--- src/rtl/simple_bus_resp_pkg.sv ---
// simple_bus_resp_pkg: shared state type, default parameters and counter width
package simple_bus_resp_pkg;
    typedef enum logic [1:0] {IDLE, WAIT, RESP} sbr_state_t;
    localparam int DEF_ADDR_W   = 4;
    localparam int DEF_DATA_W   = 32;
    localparam int DEF_REG_NUM  = 12;
    localparam int DEF_WAIT_CYC = 2;
    localparam int CNT_W        = 8;
endpackage

--- src/rtl/simple_bus_resp_rf.sv ---
// simple_bus_resp_rf: register array with byte-enable writes; out-of-range reads 0
module simple_bus_resp_rf
    import simple_bus_resp_pkg::*;
#(
    parameter int ADDR_W  = DEF_ADDR_W,
    parameter int DATA_W  = DEF_DATA_W,
    parameter int REG_NUM = DEF_REG_NUM
) (
    input  logic                clk,
    input  logic                resetn,
    input  logic                wr_en_i,
    input  logic [ADDR_W-1:0]   addr_i,
    input  logic [DATA_W-1:0]   wdata_i,
    input  logic [DATA_W/8-1:0] be_i,
    output logic [DATA_W-1:0]   rdata_o
);
    logic [DATA_W-1:0] regs_q [REG_NUM];
    logic hit;
    assign hit = int'(addr_i) < REG_NUM;
    assign rdata_o = hit ? regs_q[addr_i] : '0;
    always_ff @(posedge clk) begin
        if (!resetn) begin
            for (int i = 0; i < REG_NUM; i++) regs_q[i] <= '0;
        end else if (wr_en_i && hit) begin
            for (int b = 0; b < DATA_W/8; b++)
                if (be_i[b]) regs_q[addr_i][8*b +: 8] <= wdata_i[8*b +: 8];
        end
    end
endmodule

--- src/rtl/simple_bus_resp.sv ---
// simple_bus_resp: register-file bus responder with WAIT_CYC wait states.
// Define SIMPLE_BUS_RESP_ERR_EN to add the resp_err out-of-range flag.
module simple_bus_resp
    import simple_bus_resp_pkg::*;
#(
    parameter int ADDR_W   = DEF_ADDR_W,
    parameter int DATA_W   = DEF_DATA_W,
    parameter int REG_NUM  = DEF_REG_NUM,
    parameter int WAIT_CYC = DEF_WAIT_CYC
) (
    input  logic                clk,
    input  logic                resetn,
    input  logic                req_vld,
    output logic                req_rdy,
    input  logic                req_we,
    input  logic [ADDR_W-1:0]   req_addr,
    input  logic [DATA_W-1:0]   req_wdata,
    input  logic [DATA_W/8-1:0] req_be,
    output logic                resp_vld,
    input  logic                resp_rdy,
    output logic [DATA_W-1:0]   resp_rdata
`ifdef SIMPLE_BUS_RESP_ERR_EN
    ,
    output logic                resp_err
`endif
);
    sbr_state_t state_q, state_d;
    logic [CNT_W-1:0] cnt_q, cnt_d;
    logic en_q;
    logic we_q;
    logic [ADDR_W-1:0] addr_q;
    logic [DATA_W-1:0] wdata_q, rdata_q, rdata_d, rf_rdata;
    logic [DATA_W/8-1:0] be_q;
    logic accept, exec, x_we;
    logic [ADDR_W-1:0] x_addr;
    logic [DATA_W-1:0] x_wdata;
    logic [DATA_W/8-1:0] x_be;

    assign req_rdy    = en_q && state_q == IDLE;
    assign accept     = req_vld && req_rdy;
    assign resp_vld   = state_q == RESP;
    assign resp_rdata = rdata_q;
    // a zero-wait access executes on the accept edge, straight from the request fields
    assign x_we    = state_q == IDLE ? req_we    : we_q;
    assign x_addr  = state_q == IDLE ? req_addr  : addr_q;
    assign x_wdata = state_q == IDLE ? req_wdata : wdata_q;
    assign x_be    = state_q == IDLE ? req_be    : be_q;
    assign rdata_d = exec ? (x_we ? '0 : rf_rdata) : rdata_q;

    always_comb begin
        state_d = state_q;
        cnt_d   = cnt_q;
        exec    = 1'b0;
        case (state_q)
            IDLE: if (accept) begin
                cnt_d   = CNT_W'(WAIT_CYC);
                exec    = WAIT_CYC == 0;
                state_d = WAIT_CYC == 0 ? RESP : WAIT;
            end
            WAIT: begin
                cnt_d = cnt_q - CNT_W'(1);
                if (cnt_q == CNT_W'(1)) begin
                    exec    = 1'b1;
                    state_d = RESP;
                end
            end
            RESP: if (resp_rdy) state_d = IDLE;
            default: state_d = IDLE;
        endcase
    end

    always_ff @(posedge clk) begin
        if (!resetn) begin
            state_q <= IDLE;
            cnt_q   <= '0;
            en_q    <= 1'b0;
            rdata_q <= '0;
            we_q    <= 1'b0;
            addr_q  <= '0;
            wdata_q <= '0;
            be_q    <= '0;
        end else begin
            state_q <= state_d;
            cnt_q   <= cnt_d;
            en_q    <= 1'b1;
            rdata_q <= rdata_d;
            if (accept) begin
                we_q    <= req_we;
                addr_q  <= req_addr;
                wdata_q <= req_wdata;
                be_q    <= req_be;
            end
        end
    end

    simple_bus_resp_rf #(
        .ADDR_W (ADDR_W),
        .DATA_W (DATA_W),
        .REG_NUM(REG_NUM)
    ) u_rf (
        .clk    (clk),
        .resetn (resetn),
        .wr_en_i(exec && x_we),
        .addr_i (x_addr),
        .wdata_i(x_wdata),
        .be_i   (x_be),
        .rdata_o(rf_rdata)
    );

`ifdef SIMPLE_BUS_RESP_ERR_EN
    logic err_q;
    always_ff @(posedge clk) begin
        if (!resetn) err_q <= 1'b0;
        else if (exec) err_q <= int'(x_addr) >= REG_NUM;
    end
    assign resp_err = resp_vld && err_q;
`endif
endmodule

--- config.mk ---
export PLATFORM = asap7
export DESIGN_NAME = simple_bus_resp
export DESIGN_NICKNAME = d
export VERILOG_FILES = /design/src/rtl/simple_bus_resp_pkg.sv /design/src/rtl/simple_bus_resp_rf.sv /design/src/rtl/simple_bus_resp.sv
export SDC_FILE = /design/constraint.sdc
export NUM_CORES = 1
export LEC_CHECK = 0
export ABC_AREA = 0
export BUFFER_PORTS_ARGS = -buffer_cell BUFx2_ASAP7_75t_R
export CELL_PAD_IN_SITES_DETAIL_PLACEMENT = 0
export CELL_PAD_IN_SITES_GLOBAL_PLACEMENT = 1
export CORE_ASPECT_RATIO = 2
export CORE_MARGIN = 1.5
export CORE_UTILIZATION = 50
export CORNER = TC
export CTS_BUF_LIST = BUFx4_ASAP7_75t_R BUFx8_ASAP7_75t_R
export DETAILED_ROUTE_END_ITERATION = 8
export PLACE_DENSITY = 0.88
export SETUP_SLACK_MARGIN = 40.0
export SLEW_MARGIN = 15
export SYNTH_ARGS = -nofsm -noshare
export SYNTH_HDL_FRONTEND = slang
export SYNTH_SLANG_ARGS = --single-unit
export TNS_END_PERCENT = 20
--- constraint.sdc ---
# times in ps, capacitances in fF
create_clock -name clk -period 640 [get_ports clk]
set_input_delay 128 -clock clk [delete_from_list [all_inputs] [get_ports clk]]
set_output_delay 128 -clock clk [all_outputs]
set_load 2 [all_outputs]
==> run summary, run 1 <==
Status: finished, violations left
Failing checks: slew limit
Worst R2R Setup Slack: 93 ps
Final Critical Period: 570 ps
CTS Sinks: 468
Syn_nets: 2714
Starting Density: 50.6%
Hold_buf cts: 0
Share of the synthesized area in the top cell type: 41.5%
Worst setup EP type: flip-flop
Post-synth top area cell: DFFHQNx1
CP max FO: 216
Area growth, synth to finish: 4.76%
Power density cells: 5020 nW/um^2
Cells after DPL: 2856
Total gr overflow: 0
First-pass GRT wire length: 12500 um
DIE WIDTH: 21.1 um
Most frequent cells after synthesis: AO21x1, DFFHQNx1, INVx1
Max Cap Violations: 0
H-tree depth: 2
Area of the multi-input gates: 160 sq um
Nets: 2686
Setup violators final: 0
Die Footprint: 830 sq um
Clock buffer depth: 3
Core area: 650 sq um
Maximum VDD drop: 0.00165 V
Die Y: 39.3 um
Worst Clk Skew: 8.42 ps
Non-filler instance count after layout: 2942
DR vias: 24143
Worst EP required: 712 ps
Reg2Reg Capture Point: u_rf.regs_q[6][22]
CTS tree: built
FF+latch area: 136 sq um
Routed wl M4: 633 um
Worst-path clk slew: 16 ps
Hold crit path type: input pin to flip-flop
Antenna fix cells: 0
Leakage power: 333 nW
Pre-antenna DRT Iters: 4
Final Hold Vio Count: 0
Slew HR: -18.3%
Initial drt markers: 757
Wire per inst: 2.90 um
Num ports: 79
HPWL Detailed: 5870 um
Worst r2r src: state_q[0]
Crit path DAT: 642 ps
Most frequent cell after synthesis: AO21x1
Fill cell count: 3320
CTS Buf Count: 49
Post-Synthesis Cell Area: 329 sq um
Setup tns final: 0 ps
Vias in the first global route: 22010
Setup CP Type: input pin to flip-flop
Final Cycle Share: 89.1%
Min-delay src: resetn
Vias/cell: 8.21
Layout cell share with drive strength beyond 1: 17.1%
Worst reg-to-reg path cell count: 8
Async SR Flop Fraction: 0%
Max Clock Freq: 1750 MHz
CTS root buf: BUFx8
Synth area leaders: DFFHQNx1, AO21x1, AND3x1
Port buffer count: 78
Synth Flop Type: DFFHQNx1
FP Rows: 133
DR WL M3: 4950 um
Final hold slack: 61.4 ps
Final WL: 8520 um
Yosys warnings: 9
Syn avg cell area: 0.123 sq um
Hold Path Depth: 1
Residual DRC: 0
Power Total: 1.73 mW
Post-CTS Setup Repair Bufs: 0
Total GRT Usage: 11.9%
Cells after Synth: 2669
WHS Endpoint: en_q
CTS resizes: 0
Slew @ Worst Pin: 379 ps
Largest net degree at the start of global routing: 217
ANT nets after route: 0
Latest clock arrival within the worst-skew pair: 91 ps
Sequential share of the synthesized area: 41.5%
Routability Congestion: 0.594
Wire length on M2: 2590 um
Synth cell types: 28
Crit path launch type: input pin
Critical path startpoint: resetn
Post-layout util: 53.1%
Yosys reg bits: 468
RSZ-0062 raised after global routing: false
Count of pins over their slew limit: 108
## critical path, cell delays in order
cell    delay, ps
BUFx8          31
BUFx10         75
BUFx10         84
AND3x1         60
AO21x1         19
## worst max-delay path by stage
stage / end / slack, ps / depth (start not counted)
after floorplan: u_rf.regs_q[6][0] / 252 / 7
after global placement: u_rf.regs_q[3][30] / 110 / 8
after detailed placement: u_rf.regs_q[3][30] / 109 / 8
after CTS: u_rf.regs_q[2][19] / 115 / 8
after global routing: u_rf.regs_q[2][19] / 94 / 8
final: u_rf.regs_q[5][21] / 70 / 5
## kinds of logic (layout without fill, tap and decap cells)
group	Yosys count	in the layout	synth area share, %
xor gates and xnor gates	1	1	0.0487
buffers and inverters	601	608	9.87
and+or+nand+nor	723	723	19.7
AOI/OAI and AO/OA	876	876	28.9
DFF	468	468	41.5
## placed cells by master (no fill, tap or decap), drive strengths merged
cell,Yosys,routed
OA21,93,93
DFFHQN,468,468
OAI21,25,25
OAI22,98,98
AOI211,1,1
OR3,44,44
AO21,473,473
OR2,3,3
AOI21,44,44
OA211,43,43
AND5,2,2
INV,408,416
OR4,45,45
XNOR2,1,1
AOI22,3,3
BUF,193,192
AND3,380,380
OA22,64,64
OR5,2,2
AND2,19,19
NAND2,112,112
AND4,41,41
OA31,32,32
NOR2,75,75
## stage by stage
stage,instance area [sq um],setup slack [ps]
after floorplan,329,252
after global routing,345,93.6
after CTS,345,115
final,345,69.5
after detailed placement,332,109
after global placement,332,110
## power by group
part | total [mW] | switching [mW] | leakage [nW] | internal, mW
Sequential | 0.885 | 0.00810 | 103 | 0.877
Clock | 0.675 | 0.305 | 17.0 | 0.369
Combinational | 0.171 | 0.132 | 213 | 0.0382
## flip-flops by register name, indices dropped and copies added, names as in the netlist
name and count:
wdata_q 32, cnt_q 8, state_q 2, we_q 1
addr_q 4, resp_rdata 32, be_q 4, u_rf.regs_q 384
en_q 1
## layer usage
layer	part of all wire, %	global-route usage [%]
M6	0	0
M5	4.1	3.56
M3	58	29.6
M4	7.4	1.56
M2	30	21.9
M7	0	0
## layout make-up
class                      count  share of cell area (%)
clock buffer                  78                    3.58
tap                          266                    2.25
inverter                     408                    5.18
multi-input combinational   1600                    46.4
sequential                   468                    39.6
clock inverter                 8                   0.152
timing repair buffer         114                    2.80
Power figures use the tool's default switching activity.
==> run 2: changes to the inputs <==
Clock period 640 ps to 650 ps, I/O delays scaled along.
==> run summary, run 2 (synthesis results as in run 1) <==
Worst EP required: 731 ps
Reg2Reg Capture Point: u_rf.regs_q[5][17]
Worst R2R Setup Slack: 115 ps
Clock buffer depth: 3
DIE WIDTH: 21.1 um
Total gr overflow: 0
CP max FO: 46
Post-CTS Setup Repair Bufs: 0
Latest clock arrival within the worst-skew pair: 91 ps
DR vias: 24343
Post-Layout Inst Area: 345 sq um
Routed wl M4: 678 um
Fill cell count: 3347
H-tree depth: 2
Count of pins over their slew limit: 0
RSZ-0062 raised after global routing: false
Maximum VDD drop: 0.00160 V
Final Hold Vio Count: 0
Routability Congestion: 0.585
ANT nets after route: 0
Pre-antenna DRT Iters: 5
Power density cells: 4940 nW/um^2
Final hold slack: 63.9 ps
FF+latch area: 136 sq um
Status: finished, final reports clean
Port buffer count: 78
Initial drt markers: 640
Worst setup EP type: flip-flop
Nets: 2682
CTS resizes: 0
FP Rows: 133
HPWL Detailed: 5750 um
Die Footprint: 830 sq um
Worst reg-to-reg path cell count: 8
Die Y: 39.3 um
Setup tns final: 0 ps
CTS root buf: BUFx8
Final WL: 8500 um
Vias in the first global route: 22130
Starting Density: 50.6%
Setup CP Type: flip-flop to flip-flop
Slew @ Worst Pin: 266 ps
Post-place instance area: 331 sq um
Max Clock Freq: 1870 MHz
Wire per inst: 2.89 um
Min-delay src: u_rf.regs_q[9][10]
Largest net degree at the start of global routing: 188
Wire length on M2: 2580 um
Max reg flops: 384
Commonest non-fill, non-tap cell in the layout: AO21x1
Crit path DAT: 616 ps
Most frequent cells in the layout: AO21x1, DFFHQNx1, INVx1, AND3x1, NAND2x1
Crit path launch type: flip-flop
Slew HR: 17.0%
CTS tree: built
Vias/cell: 8.29
Antenna fix cells: 0
Hold crit path type: flip-flop to flip-flop
Layout cell share with drive strength beyond 1: 16.9%
Non-filler instance count after layout: 2937
Critical path startpoint: state_q[0]
Total GRT Usage: 11.9%
Worst setup endpoint: u_rf.regs_q[5][17]
CTS Sinks: 468
Worst Clk Skew: 8.42 ps
Leakage power: 333 nW
DR WL M3: 4880 um
Biggest register: u_rf.regs_q
Hold_buf cts: 0
Final Cycle Share: 82.3%
Area growth, synth to finish: 4.73%
Worst-path clk slew: 16 ps
Cells after DPL: 2851
First-pass GRT wire length: 12500 um
Setup violators final: 0
Residual DRC: 0
Worst r2r src: state_q[0]
Core area: 650 sq um
Area of the multi-input gates: 160 sq um
Final Critical Period: 535 ps
Max Cap Violations: 0
Num ports: 79
CTS Buf Count: 49
-- run 2: changes by cell type in the layout (fill, tap and decap cells not counted), sizes merged --
cell	delta
BUF	-5
-- run 2: where the power goes --
part | leakage (nW) | internal [mW] | switching, mW
clock network | 17.0 | 0.363 | 0.301
registers | 103 | 0.863 | 0.00805
logic | 213 | 0.0366 | 0.129
total | 333 | 1.26 | 0.439
-- run 2: cell type report --
| type | instances | share of cell area [%] |
|---|---|---|
| clock buffers | 77 | 3.57 |
| clock inverters | 8 | 0.152 |
| inverters | 408 | 5.18 |
| multi-input cells | 1600 | 46.5 |
| flip-flops and latches | 468 | 39.6 |
| well taps | 266 | 2.25 |
| repair buffers | 110 | 2.78 |
-- run 2: worst min-delay path by stage --
stage                                to  slack, ps  depth (start not counted)
global placement     u_rf.regs_q[9][10]         63                          2
floorplan           u_rf.regs_q[10][10]         61                          2
finish               u_rf.regs_q[9][10]         64                          2
CTS                  u_rf.regs_q[9][14]         64                          2
global route                       en_q         66                          1
detailed placement   u_rf.regs_q[9][14]         63                          2
-- run 2: stage by stage --
step	setup slack (ps)	total power, mW	utilization [%]
finish	115	1.70	53.0
global route	112	1.73	53.0
CTS	135	1.70	53.0
detailed placement	124	1.06	51.0
global placement	131	1.06	51.0
floorplan	260	1.04	-
-- run 2: worst max-delay path, cell delays in order, from the launching register on --
cell and delay [ps]:
DFFHQNx1 98, NAND2x2 65, OR3x1 42, BUFx3 45, AND2x2 45, BUFx3 48, OR4x1 82, AND3x1 29
AO21x1 23
-- run 2: per-layer routing --
metal	vias to the layer above	track usage, %	part of all wire (%)
M1	9099	-	-
M2	13518	22.1	30
M3	1516	29.2	57
M4	210	1.60	8.0
M5	0	3.68	4.2
M6	0	0	0
M7	-	0	0
